--- config.mk ---
export PLATFORM = ihp-sg13g2
export DESIGN_NAME = alu8_issue_stage
export DESIGN_NICKNAME = d
export VERILOG_FILES = /design/src/rtl/alu8_issue_stage.sv
export SDC_FILE = /design/constraint.sdc
export NUM_CORES = 1
export LEC_CHECK = 0
export ABC_CLOCK_PERIOD_IN_PS = 1100
export BUFFER_PORTS_ARGS = -buffer_cell sg13g2_buf_2
export CAP_MARGIN = 40
export CELL_PAD_IN_SITES_DETAIL_PLACEMENT = 0
export CELL_PAD_IN_SITES_GLOBAL_PLACEMENT = 2
export CORE_UTILIZATION = 43
export CTS_BUF_LIST = sg13g2_buf_8
export DETAILED_ROUTE_END_ITERATION = 7
export PLACE_DENSITY_LB_ADDON = 0.15
export SLEW_MARGIN = 20
export SYNTH_ARGS = -nofsm -noshare
export SYNTH_HDL_FRONTEND = slang
export SYNTH_SLANG_ARGS = --single-unit
export TNS_END_PERCENT = 10
--- constraint.sdc ---
create_clock -name clk -period 1.1 [get_ports clk]
set_input_delay 0.165 -clock clk [delete_from_list [all_inputs] [get_ports clk]]
set_output_delay 0.165 -clock clk [all_outputs]
set_load 0.005 [all_outputs]
--- src/rtl/alu8_issue_stage.sv ---
// alu8_issue_stage: issue/retire wrapper around the 8-bit add/sub/mul/comp datapath.
// Requests are buffered in a FIFO and popped into an issue register (ISS) that
// drives the datapath operands. The datapath result is then captured into a
// response register (RSP) that is offered to the consumer with valid/ready.
//
// Ports:
//   clk, rst                      clock, synchronous active-high reset
//   req_valid/req_ready           request handshake (req_ready = FIFO not full)
//   req_op/req_a/req_b/req_tag    request payload, sampled at the push edge
//   dp_a/dp_b/dp_op               registered operands/opcode to the datapath
//   dp_result                     combinational datapath result
//   rsp_valid/rsp_ready           response handshake
//   rsp_result/rsp_op/rsp_tag     captured response payload
//   occupancy                     FIFO entries currently held
module alu8_issue_stage #(
  parameter int unsigned FIFO_DEPTH = 4,
  parameter int unsigned TAG_W      = 4
) (
  input  logic                          clk,
  input  logic                          rst,
  input  logic                          req_valid,
  output logic                          req_ready,
  input  logic [1:0]                    req_op,
  input  logic [7:0]                    req_a,
  input  logic [7:0]                    req_b,
  input  logic [TAG_W-1:0]              req_tag,
  output logic [7:0]                    dp_a,
  output logic [7:0]                    dp_b,
  output logic [1:0]                    dp_op,
  input  logic [15:0]                   dp_result,
  output logic                          rsp_valid,
  input  logic                          rsp_ready,
  output logic [15:0]                   rsp_result,
  output logic [1:0]                    rsp_op,
  output logic [TAG_W-1:0]              rsp_tag,
  output logic [$clog2(FIFO_DEPTH):0]   occupancy
);

  localparam int unsigned PTR_W = $clog2(FIFO_DEPTH);
  localparam int unsigned CNT_W = PTR_W + 1;

  typedef struct packed {
    logic [1:0]       op;
    logic [7:0]       a;
    logic [7:0]       b;
    logic [TAG_W-1:0] tag;
  } req_t;

  // FIFO storage and control
  req_t             r_mem [FIFO_DEPTH];
  logic [PTR_W-1:0] r_wr_ptr;
  logic [PTR_W-1:0] r_rd_ptr;
  logic [CNT_W-1:0] r_count;

  // Issue stage
  logic             r_iss_valid;
  logic [7:0]       r_dp_a;
  logic [7:0]       r_dp_b;
  logic [1:0]       r_dp_op;
  logic [TAG_W-1:0] r_iss_tag;

  // Response stage
  logic             r_rsp_valid;
  logic [15:0]      r_rsp_result;
  logic [1:0]       r_rsp_op;
  logic [TAG_W-1:0] r_rsp_tag;

  logic w_full;
  logic w_empty;
  logic w_push;
  logic w_pop;
  logic w_rsp_free;
  logic w_iss_adv;
  req_t w_req_in;
  req_t w_head;

  assign w_full     = (r_count == CNT_W'(FIFO_DEPTH));
  assign w_empty    = (r_count == '0);
  // Push is gated by the registered count only, so a same-cycle pop never
  // lets a request into a full FIFO.
  assign w_push     = req_valid && !w_full;
  assign w_rsp_free = !r_rsp_valid || rsp_ready;
  assign w_iss_adv  = !r_iss_valid || w_rsp_free;
  assign w_pop      = w_iss_adv && !w_empty;

  assign w_req_in = '{op: req_op, a: req_a, b: req_b, tag: req_tag};
  assign w_head   = r_mem[r_rd_ptr];

  // FIFO pointers and occupancy; pointers wrap naturally (power-of-two depth)
  always_ff @(posedge clk) begin : fifo_ctrl
    if (rst) begin
      r_wr_ptr <= '0;
      r_rd_ptr <= '0;
      r_count  <= '0;
    end else begin
      if (w_push) r_wr_ptr <= r_wr_ptr + PTR_W'(1);
      if (w_pop)  r_rd_ptr <= r_rd_ptr + PTR_W'(1);
      r_count <= r_count + CNT_W'(w_push) - CNT_W'(w_pop);
    end
  end

  // FIFO storage; contents need no reset since pointers define validity
  always_ff @(posedge clk) begin : fifo_mem
    if (w_push) r_mem[r_wr_ptr] <= w_req_in;
  end

  // Issue register; operands hold when the FIFO runs dry so dp_result stays put
  always_ff @(posedge clk) begin : iss_stage
    if (rst) begin
      r_iss_valid <= 1'b0;
      r_dp_a      <= '0;
      r_dp_b      <= '0;
      r_dp_op     <= '0;
      r_iss_tag   <= '0;
    end else if (w_iss_adv) begin
      r_iss_valid <= !w_empty;
      if (!w_empty) begin
        r_dp_a    <= w_head.a;
        r_dp_b    <= w_head.b;
        r_dp_op   <= w_head.op;
        r_iss_tag <= w_head.tag;
      end
    end
  end

  // Response register; frozen while the consumer stalls
  always_ff @(posedge clk) begin : rsp_stage
    if (rst) begin
      r_rsp_valid  <= 1'b0;
      r_rsp_result <= '0;
      r_rsp_op     <= '0;
      r_rsp_tag    <= '0;
    end else if (w_rsp_free) begin
      r_rsp_valid <= r_iss_valid;
      if (r_iss_valid) begin
        r_rsp_result <= dp_result;
        r_rsp_op     <= r_dp_op;
        r_rsp_tag    <= r_iss_tag;
      end
    end
  end

  assign req_ready  = !w_full;
  assign occupancy  = r_count;
  assign dp_a       = r_dp_a;
  assign dp_b       = r_dp_b;
  assign dp_op      = r_dp_op;
  assign rsp_valid  = r_rsp_valid;
  assign rsp_result = r_rsp_result;
  assign rsp_op     = r_rsp_op;
  assign rsp_tag    = r_rsp_tag;

endmodule
======== Yosys cells after proc, flatten, opt, wreduce, memory -nomap -nowiden ========
Memory sizes are Yosys's and may differ from the RTL's. A register that Yosys moved wholly into a read port is not among the register bits.
Cells that the tools add are included.
storage, ports and cells
  register bits ........................... 31
  RAM bits ................................ 88
  output and inout port bits .............. 45
  logic and storage cells ................. 28
  memories ................................ 1
cells by class
  add/sub/neg operators ................... 4
  equal/unequal tests ..................... 1
  multiplexer cells ....................... 2
  bitwise operators ....................... 1
  reduce and logical (&&, ||, !) cells .... 11
memories
  name   words  bits a word  read ports  clocked after memory_dff  write ports  RTL line  RTL
  r_mem  4      22           1           1                         1            50        req_t r_mem [FIFO_DEPTH];
operators by type and width
  cell                                         count
  adder 2 x 1 -> 2 bit, second input constant  2
  zero test 1 bit                              4
  AND reduction 2 bit                          2
  adder 3 x 1 -> 3 bit                         1
  equality test 3 bit, second input constant   1
  zero test 3 bit                              1
  subtractor 3 x 1 -> 3 bit                    1
  logical AND 1 bit                            2
  logical OR 1 bit                             2
  2-to-1 mux 1 bit                             2
  inverter 1 bit                               1

======== Longest topological paths before layout ========
Gate-level depths: netlist of the first run.
  depth in word-level cells ............... 5
  depth in mapped cells ................... 8
  depth with buffers taken out ............ 4

======== Worst setup path before layout of the first run ========
No wires, ideal clock.
  path kind ............................... flip-flop to flip-flop
  start point ............................. reg r_count[0], in the netlist occupancy[0]
  end point ............................... mem r_mem[3][10] in the netlist's numbering
  setup time .............................. 0.122 ns
  arrival ................................. 0.898 ns
  required time ........................... 0.978 ns
  slack ................................... 0.080 ns
  stages on the path, launching flop included .. 8
  path through ............................ dfrbpq_1 buf_8 nor2_2 a21oi_2 and3_1 buf_8 buf_16 mux2_1
on the way
  longest elaborated chain between the ends .. 5
ends and longest elaborated chain
  element                                 RTL line  RTL
  start: declaration                      53        logic [CNT_W-1:0] r_count;
  start signal: assignment                98        r_count <= r_count + CNT_W'(w_push) - CNT_W'(w_pop);
  equality test 3 bit                     77        assign w_full = (r_count == CNT_W'(FIFO_DEPTH));
  zero test 1 bit                         81        assign w_push = req_valid && !w_full;
  logical AND 1 bit                       81
  2-to-1 mux 1 bit                        104       if (w_push) r_mem[r_wr_ptr] <= w_req_in;
  2-to-1 mux 1 bit (implied by the code)  104
  end: declaration                        50
Every way passes these cells.

======== Worst setup path after layout of the first run ========
  start point ............................. reg r_count[1], in the netlist occupancy[1]
  end point ............................... mem r_mem[1][0] in the netlist's numbering
The elaborated chain is that of the path after synthesis.

==> results_dict.tcl, run 1 <==
set metrics [dict create \
    clkTransAtPathRegs_ns 0.03 \
    powerDensity_nw_per_um2 1170 \
    crit_buf_inv 3 \
    worstHoldStart "rst" \
    use_metal4_pct 0 \
    endpoint_kind "register" \
    die-area_um2 39100 \
    dpl-instance-area_um2 13300 \
    drt-initial-drc-count 119 \
    slowest_delay_ns 0.20 \
    path_cells "nor2_2 > a21oi_2 > buf_1 > nand3_1 > buf_8 > buf_8 > mux2_1" \
    path_delay_family "buffers and inverters" \
    p_leak_nw 798 \
    h-tree-depth 5 \
    report.final.slew_viol_count 0 \
    rr_endpoint "r_mem[1][0]$_DFFE_PP_" \
    grtUsagemetal3_pct 11.6 \
    grt_overflow_total 0 \
    dr.pass1.iters 4 \
    vias 3998 \
    grt_pass1_vias 4449 \
    power_frac_clock_pct 29.1 \
    netlist_instances 470 \
    switching_share_pct 19.2 \
    startpoint_type "register" \
    rr_startpoint "occupancy[1]$_SDFF_PP0_" \
    cts_sinks 141 \
    yosysSeqAreaShare_pct 60.6 \
    worst-path-max-fanout 8 \
    ys_types 30 \
    finalSetupViolCount 0 \
    fin_crit_ns 1.05 \
    outcome "finished with violations" \
    ir_drop_mv 22.2 \
    antenna_cells 0 \
    crit_top_cell "buf_8" \
    yosys_warnings 1 \
    cts_tree "done" \
    grt_max_degree 17 \
    hp-class "in -> reg" \
    violations "max-fanout violations" \
    drv_fanout 1 \
    drive_above_1_share_pct 22.6 \
    io_buffers 86 \
    grt_usage_pct 6.84 \
    max_slew_margin_pct 91.1 \
    required_ns 1.28 \
    taps 0 \
    rr_worst_depth 7 \
    num_rows 42 \
    drc 0 \
    power_switching_mw 3.27 \
    max_clock_freq_ghz 0.951 \
    crit_arrival_ns 1.23 \
    skew_ns 0.00620 \
    syn_area_per_cell_um2 24.3 \
    fin_util_pct 56.7 \
    rsz0062_at_grt "yes" \
    use_metal2_pct 16.2 \
    core-area_um2 25800 \
    combPwrFrac_pct 17.1 \
    io_pins 87 \
    finalInstanceArea_um2 14600 \
    cp_slowest_cell "dfrbpq_2" \
    grt_busiest_layer "Metal2" \
    routed_wl_um 19500 \
    die_h_um 198 \
    rrSetupSlack_ns 0.05 \
    post-route-period-util_pct 95.6 \
    dp_hpwl_um 14700 \
    post_drt_wl_per_cell_um 25.2 \
    cts_root_buf "buf_8" \
    internal_power_mw 13.8 \
    grt_pass1_wl_um 30300 \
    syn_area_um2 11400 \
    power_frac_seq_pct 53.7 \
    area_delta_synth_final_pct 28.1 \
    hold_viol_final 0 \
    worstHoldPathCells 2 \
    crit_type "reg -> reg" \
    place_congestion 0.474 \
    nNetsFinal 805 \
    ctsLongestPathBuffers 3 \
    maxCapViolCount 0 \
    drtAntennaViolNets 0 \
    avgViaCountPerCell 5.17 \
    fillers 1346 \
    ys_seq_elements 141 \
    min_to "rsp_result[7]$_SDFFE_PP0P_" \
    antenna_found_initial 0 \
    floorplan.initialDensity_pct 44.3 \
    synthFlopType "dfrbpq_1" \
    worstMarginPinSlew_ns 0.222 \
    clk_latency_ns 0.30 \
    die_w_um 198 \
    cts_buffers 49 \
]
stage by stage:
step,TNS (ns),hold slack [ns],worst slack (ns),instances,power [mW]
2_1_floorplan,0,0.271,0.0801,610,11.2
3_3_place_gp,0,0.279,0.0378,709,12.1
3_5_place_dp,0,0.284,0.0272,709,12.2
4_1_cts,0,0.0169,0.0108,771,17.2
5_1_grt,-0.108,0.0136,-0.0136,774,17.7
6_report,0,0.0250,0.0489,774,17.1
power groups by stage:
stage	Clock [mW]	Combinational, mW	Sequential [mW]
2_1_floorplan	0	2.14	9.03
3_3_place_gp	0	2.90	9.20
3_5_place_dp	0	2.94	9.23
4_1_cts	5.04	2.96	9.18
5_1_grt	5.30	3.17	9.28
6_report	4.97	2.92	9.17
cell usage after synthesis, types with 2 or more instances:
cell / number / area share, %
and2_1: 2 / 0.16
buf_1: 13 / 0.83
nand3_1: 5 / 0.40
dfrbpq_1: 141 / 61
nor2_1: 6 / 0.38
and3_1: 2 / 0.22
nand2_1: 91 / 5.8
xnor2_1: 4 / 0.51
mux4_1: 22 / 7.4
buf_16: 2 / 0.80
nand3b_1: 2 / 0.22
inv_1: 6 / 0.29
mux2_1: 88 / 14
buf_4: 8 / 1.0
buf_2: 7 / 0.56
a21oi_1: 50 / 4.0
buf_8: 8 / 1.7
registers in the layout, summed over array words and instances (netlist names):
name / flops
r_iss_tag: 4
dp_a: 8
rsp_result: 16
r_wr_ptr: 2
r_iss_valid: 1
rsp_valid: 1
r_rd_ptr: 2
dp_op: 2
r_mem: 88
occupancy: 3
rsp_tag: 4
rsp_op: 2
dp_b: 8
worst max path at each step:
stage	startpoint	end	slack, ns	cells past startpoint
2_1_floorplan	occupancy[0]$_SDFF_PP0_	r_mem[3][10]$_DFFE_PP_	0.08	7
3_3_place_gp	req_valid	r_mem[0][9]$_DFFE_PP_	0.04	7
3_5_place_dp	rsp_ready	rsp_result[1]$_SDFFE_PP0P_	0.03	6
4_1_cts	occupancy[1]$_SDFF_PP0_	r_mem[0][9]$_DFFE_PP_	0.01	6
5_1_grt	occupancy[1]$_SDFF_PP0_	r_mem[1][6]$_DFFE_PP_	-0.01	7
6_report	occupancy[1]$_SDFF_PP0_	r_mem[1][0]$_DFFE_PP_	0.05	7
layout make-up:
| class | count | area [µm²] | area share (%) |
|---|---|---|---|
| clock inverters | 13 | 70.8 | 0.484 |
| clock buffers | 49 | 1160 | 7.91 |
| flip-flops and latches | 141 | 6910 | 47.3 |
| inverters | 6 | 32.7 | 0.224 |
| repair buffers | 140 | 1510 | 10.3 |
| multi-input cells | 284 | 3900 | 26.7 |
| tie cells | 141 | 1020 | 7.00 |
layout by cell type (no fill, tap or decap):
| cell type | synthesis | final |
|---|---|---|
| tiehi | 1 | 141 |
| dfrbpq_1 | 141 | 138 |
| buf_2 | 7 | 97 |
| nand2_1 | 91 | 91 |
| mux2_1 | 88 | 88 |
| buf_8 | 8 | 63 |
| a21oi_1 | 50 | 50 |
| mux4_1 | 22 | 22 |
| buf_1 | 13 | 21 |
| inv_1 | 6 | 19 |
| buf_4 | 8 | 7 |
| nor2_1 | 6 | 6 |
| nand3_1 | 5 | 5 |
| xnor2_1 | 4 | 4 |
| dfrbpq_2 | 0 | 3 |
| nand3b_1 | 2 | 2 |
| and3_1 | 2 | 2 |
| nor2_2 | 1 | 1 |
| nand2b_1 | 1 | 1 |
| and2_1 | 2 | 1 |
| or3_1 | 1 | 1 |
| and2_2 | 0 | 1 |
| nand2_2 | 1 | 1 |
| a21oi_2 | 1 | 1 |
| nor3_1 | 1 | 1 |
| o21ai_1 | 1 | 1 |
| a21o_1 | 1 | 1 |
| xor2_1 | 1 | 1 |
| and4_1 | 1 | 1 |
| nor4_1 | 1 | 1 |
| nor2b_1 | 1 | 1 |
| buf_16 | 2 | 1 |
what timing repair did:
| action | 4_1_cts | 5_1_grt |
|---|---|---|
| gates resized for setup | 0 | 7 |
| hold buffers | 0 | 0 |
| endpoints found under the setup margin | 0 | 58 |
| setup buffers | 0 | 3 |
worst reg2reg max path, stage delays in order (launching register included):
cell and delay (ns):
dfrbpq_2 0.20, nor2_2 0.05, a21oi_2 0.12, buf_1 0.10, nand3_1 0.11, buf_8 0.13, buf_8 0.09, mux2_1 0.13
per-layer routing:
metal   share of wire (%)  routed length, µm
Metal2                 52              10100
Metal3                 48               9340
Metal4               0.29                 56
Metal5                  0                  0
kinds of logic after synthesis:
group / after synthesis / share of synthesized area (%)
AO/OA/AOI/OAI: 53 / 4.30
XOR/XNOR: 5 / 0.636
buffers and inverters: 44 / 5.14
flip-flops: 141 / 60.6
multiplexers: 110 / 21.4
other: 1 / 0.0636
AND/OR/NAND/NOR: 116 / 7.94
Note: power is estimated with default switching activity, not from simulation.
==> run 2, diff against run 1 <==
CORE_UTILIZATION = 35   (was 43)
==> results_dict.tcl, run 2 (synthesized netlist as in run 1, its figures left out) <==
set metrics [dict create \
    final_cell_mix "tiehi, dfrbpq_1, buf_2, nand2_1, mux2_1" \
    io_buffers 86 \
    instances_no_fill 769 \
    endpoint_kind "register" \
    fin_crit_ns 1.05 \
    p_total_mw 16.9 \
    ir_drop_mv 16.0 \
    rrSetupSlack_ns 0.05 \
    die_w_um 216 \
    area_delta_synth_final_pct 27.2 \
    crit_type "reg -> reg" \
    switching_share_pct 19.1 \
    largest_reg_flops 88 \
    grt_pass1_vias 4440 \
    drive_above_1_share_pct 22.2 \
    power_switching_mw 3.23 \
    pre_cts_slack_ns -0.0848 \
    worstHoldStart "dp_result[10]" \
    rr_endpoint "r_mem[1][20]$_DFFE_PP_" \
    worst-path-max-fanout 8 \
    grt_max_degree 17 \
    violations "max-fanout violations" \
    cts_buffers 49 \
    vias 4049 \
    avgViaCountPerCell 5.27 \
    dpl.cell_count 706 \
    finalInstanceArea_um2 14500 \
    core-area_um2 32000 \
    ctsLongestPathBuffers 3 \
    num_rows 47 \
    die_h_um 216 \
    powerDensity_nw_per_um2 1170 \
    cts_root_buf "buf_8" \
    cts_tree "done" \
    antenna_cells 0 \
    h-tree-depth 5 \
    drv_fanout 1 \
    max_slew_margin_pct 91.0 \
    required_ns 1.28 \
    floorplan.initialDensity_pct 35.7 \
    rsz0062_at_grt "yes" \
    post-route-period-util_pct 95.2 \
    post_drt_wl_per_cell_um 26.2 \
    io_pins 87 \
    power_frac_clock_pct 29.1 \
    maxCapViolCount 0 \
    report.final.slew_viol_count 0 \
    finalSetupViolCount 0 \
    startpoint_type "register" \
    drtAntennaViolNets 0 \
    taps 0 \
    grt_overflow_total 0 \
    rr_startpoint "occupancy[0]$_SDFF_PP0_" \
    clkTransAtPathRegs_ns 0.02 \
    place_congestion 0.474 \
    antenna_found_initial 0 \
    max_clock_freq_ghz 0.955 \
    p_leak_nw 1180 \
    internal_power_mw 13.7 \
    fin_ws_ns 0.0528 \
    outcome "finished with violations" \
    hp-class "in -> reg" \
    power_frac_seq_pct 53.9 \
    grt_usage_pct 5.90 \
    rr_worst_depth 7 \
    routed_wl_um 20100 \
    dr.pass1.iters 4 \
    combPwrFrac_pct 17.0 \
    cts_sinks 141 \
    crit_arrival_ns 1.23 \
    crit_start "occupancy[0]$_SDFF_PP0_" \
    dpl-instance-area_um2 13200 \
    hold_ws_ns 0.0393 \
    drc 0 \
    final_common_cell "tiehi" \
    dp_hpwl_um 15200 \
    clk_latency_ns 0.30 \
    worstMarginPinSlew_ns 0.226 \
    hold_viol_final 0 \
    nNetsFinal 800 \
    grt_pass1_wl_um 30700 \
    top_register "r_mem" \
    drt-initial-drc-count 122 \
    endpoint "r_mem[1][20]$_DFFE_PP_" \
    skew_ns 0.00345 \
    die-area_um2 46400 \
]
[run 2: worst min-delay path by stage]
stage                                  endpoint  slack [ns]  depth (start not counted)
global route         rsp_result[4]$_SDFFE_PP0P_        0.02                          3
floorplan            rsp_result[0]$_SDFFE_PP0P_        0.27                          2
global placement        rsp_tag[1]$_SDFFE_PP0P_        0.28                          2
detailed placement      rsp_tag[3]$_SDFFE_PP0P_        0.29                          2
CTS                 rsp_result[10]$_SDFFE_PP0P_        0.01                          3
finish              rsp_result[10]$_SDFFE_PP0P_        0.04                          3
[run 2: stage by stage]
step	TNS, ns	utilization, %
floorplan	0	-
finish	0	45.3
global placement	-1.56	41.4
detailed placement	-1.83	41.4
global route	-0.569	45.3
CTS	0	45.3
[run 2: worst max-delay path: stages (launching register included)]
cell and delay, ns:
dfrbpq_2 0.19, nor2_2 0.07, a21oi_2 0.10, buf_1 0.10
nand3_1 0.04, buf_2 0.11, buf_4 0.15, mux2_1 0.17
[run 2: repair_timing]
item | 4_1_cts | 5_1_grt
endpoints found under the hold margin | 0 | 0
hold buffers | 0 | 0
setup buffers | 0 | 1
gates resized for setup | 1 | 4
pin swaps | 0 | 2
setup endpoints to repair | 20 | 75
[run 2: power by group through the flow]
stage / Clock [mW] / Sequential [mW] / Combinational, mW
after floorplan: 0 / 9.03 / 2.14
after global placement: 0 / 9.19 / 2.89
after detailed placement: 0 / 9.20 / 2.92
after CTS: 5.05 / 9.15 / 2.93
after global routing: 5.28 / 9.25 / 3.15
final: 4.94 / 9.13 / 2.87
[run 2: metal layers]
metal	wire length (µm)	GRT usage, %
Metal2	10500	13.8
Metal3	9580	10.1
Metal4	66	0
Metal5	0	0
[run 2: area by class of cell]
type,instances,area [µm²]
clock buffers,49,1160
clock inverters,13,70.8
fillers,1874,17500
inverters,6,32.7
multi-input cells,284,3900
flip-flops and latches,141,6910
tie cells,141,1020
repair buffers,135,1400
==> run 3, diff against run 2 <==
==> constraint.sdc (replaced) <==
create_clock -name clk -period 1.1 [get_ports clk]
set_input_delay 0.22 -clock clk [delete_from_list [all_inputs] [get_ports clk]]
set_output_delay 0.22 -clock clk [all_outputs]
set_load 0.005 [all_outputs]
==> results_dict.tcl, run 3 (synthesized netlist as in run 1, its figures left out) <==
set metrics [dict create \
    largest_reg_flops 88 \
    grt_overflow_total 0 \
    rr_endpoint "r_mem[2][3]$_DFFE_PP_" \
    worstHoldPathCells 3 \
    hold_viol_final 0 \
    fin_crit_ns 1.03 \
    core-area_um2 32000 \
    grt_usage_pct 5.99 \
    place_congestion 0.475 \
    p_leak_nw 1180 \
    fin_ws_ns 0.0702 \
    cts_root_buf "buf_8" \
    skew_ns 0.00465 \
    final_common_cell "tiehi" \
    cts_tree "done" \
    cts_buffers 49 \
    grt_pass1_wl_um 31100 \
    drc 0 \
    routed_wl_um 20400 \
    startpoint_type "register" \
    die-area_um2 46400 \
    die_w_um 216 \
    seq_area_um2 6910 \
    clk_latency_ns 0.30 \
    max_clock_freq_ghz 0.971 \
    metal3_length_um 9620 \
    antenna_found_initial 0 \
    crit_buf_inv 2 \
    required_ns 1.28 \
    violations "max-fanout violations" \
    outcome "finished with violations" \
    crit_type "reg -> reg" \
    drtAntennaViolNets 0 \
    dr.pass1.iters 4 \
    ctsLongestPathBuffers 3 \
    nNetsFinal 804 \
    rsz0062_at_grt "yes" \
    grt_max_degree 17 \
    path_delay_family "buffers and inverters" \
    hold_ws_ns 0.0924 \
    cts_sinks 141 \
    dp_hpwl_um 15500 \
    cp_slowest_cell "dfrbpq_1" \
    num_rows 47 \
    crit_cells 6 \
    crit_arrival_ns 1.21 \
    finalSetupViolCount 0 \
    avgViaCountPerCell 5.21 \
    hp-class "in -> reg" \
    multiInputGateArea_um2 3910 \
    io_buffers 86 \
    post-route-period-util_pct 93.6 \
    post_drt_wl_per_cell_um 26.4 \
    io_pins 87 \
    worstMarginPinSlew_ns 0.223 \
    floorplan.initialDensity_pct 35.7 \
    vias 4026 \
    clkTransAtPathRegs_ns 0.02 \
    drv_fanout 1 \
    rr_startpoint "occupancy[0]$_SDFF_PP0_" \
    endpoint_kind "register" \
    drive_above_1_share_pct 22.3 \
    worst-path-max-fanout 6 \
    taps 0 \
    endpoint "r_mem[2][3]$_DFFE_PP_" \
    crit_start "occupancy[0]$_SDFF_PP0_" \
    wirelength_metal2_um 10700 \
    path_cells "nor2_2 > a21oi_2 > nand3_1 > buf_4 > buf_4 > mux2_1" \
    crit_top_cell "buf_4" \
    top_register "r_mem" \
    die_h_um 216 \
    powerDensity_nw_per_um2 1170 \
    wl_metal4_um 39 \
    pre_cts_slack_ns -0.0125 \
    final_cell_mix "tiehi, dfrbpq_1, buf_2, nand2_1, mux2_1" \
    antenna_cells 0 \
    rrSetupSlack_ns 0.07 \
    drt-initial-drc-count 92 \
    fillers 1875 \
    h-tree-depth 5 \
    maxCapViolCount 0 \
    area_delta_synth_final_pct 27.3 \
    report.final.slew_viol_count 0 \
    ir_drop_mv 20.9 \
    rr_worst_depth 6 \
    max_slew_margin_pct 91.1 \
    slowest_delay_ns 0.19 \
    grt_pass1_vias 4475 \
]
-- run 3: cell type report --
| type | count | area share [%] |
|---|---|---|
| Sequential cell | 141 | 47.6 |
| Multi-Input combinational cell | 284 | 26.9 |
| Timing Repair Buffer | 139 | 9.74 |
| Clock buffer | 49 | 7.96 |
| Tie cell | 141 | 7.05 |
| Clock inverter | 13 | 0.487 |
| Inverter | 6 | 0.225 |
-- run 3: how the worst min path moves through the flow --
stage	to	slack, ns	from
final	rsp_result[4]$_SDFFE_PP0P_	0.09	dp_result[4]
after global routing	rsp_result[4]$_SDFFE_PP0P_	0.07	dp_result[4]
after CTS	rsp_result[4]$_SDFFE_PP0P_	0.07	dp_result[4]
after detailed placement	rsp_tag[0]$_SDFFE_PP0P_	0.29	r_iss_tag[0]$_SDFFE_PP0P_
after global placement	rsp_tag[0]$_SDFFE_PP0P_	0.28	r_iss_tag[0]$_SDFFE_PP0P_
after floorplan	rsp_tag[1]$_SDFFE_PP0P_	0.27	r_iss_tag[1]$_SDFFE_PP0P_
-- run 3: worst register-to-register path, stage delays in order (launching register included) --
cell and delay [ns]:
dfrbpq_1 0.19, nor2_2 0.10, a21oi_2 0.12, nand3_1 0.08, buf_4 0.13, buf_4 0.13, mux2_1 0.16
-- run 3: repair_timing --
item / 4_1_cts / 5_1_grt
hold buffers: 0 / 0
setup buffers: 0 / 1
resized for setup: 0 / 9
endpoints found under the setup margin: 0 / 49
-- run 3: power breakdown --
group          internal (mW)  switching, mW
registers               8.68          0.447
logic                   1.74           1.15
clock network           3.29           1.65
total                   13.7           3.24
-- run 3: stage by stage --
step | std cells | setup TNS [ns] | area [µm²] | utilization [%] | total power, mW
after floorplan | 610 | 0 | 12400 | - | 11.2
after global placement | 710 | -0.119 | 13200 | 41.4 | 12.1
after detailed placement | 710 | -0.180 | 13200 | 41.4 | 12.1
after CTS | 772 | 0 | 14500 | 45.3 | 17.1
after global routing | 773 | -0.0108 | 14500 | 45.4 | 17.7
final | 773 | 0 | 14500 | 45.4 | 17.0
-- run 3: routing by layer --
| layer | share of wire (%) | global-route usage [%] |
|---|---|---|
| Metal5 | 0 | 0 |
| Metal4 | 0.19 | 0 |
| Metal3 | 47 | 10.2 |
| Metal2 | 53 | 14.1 |
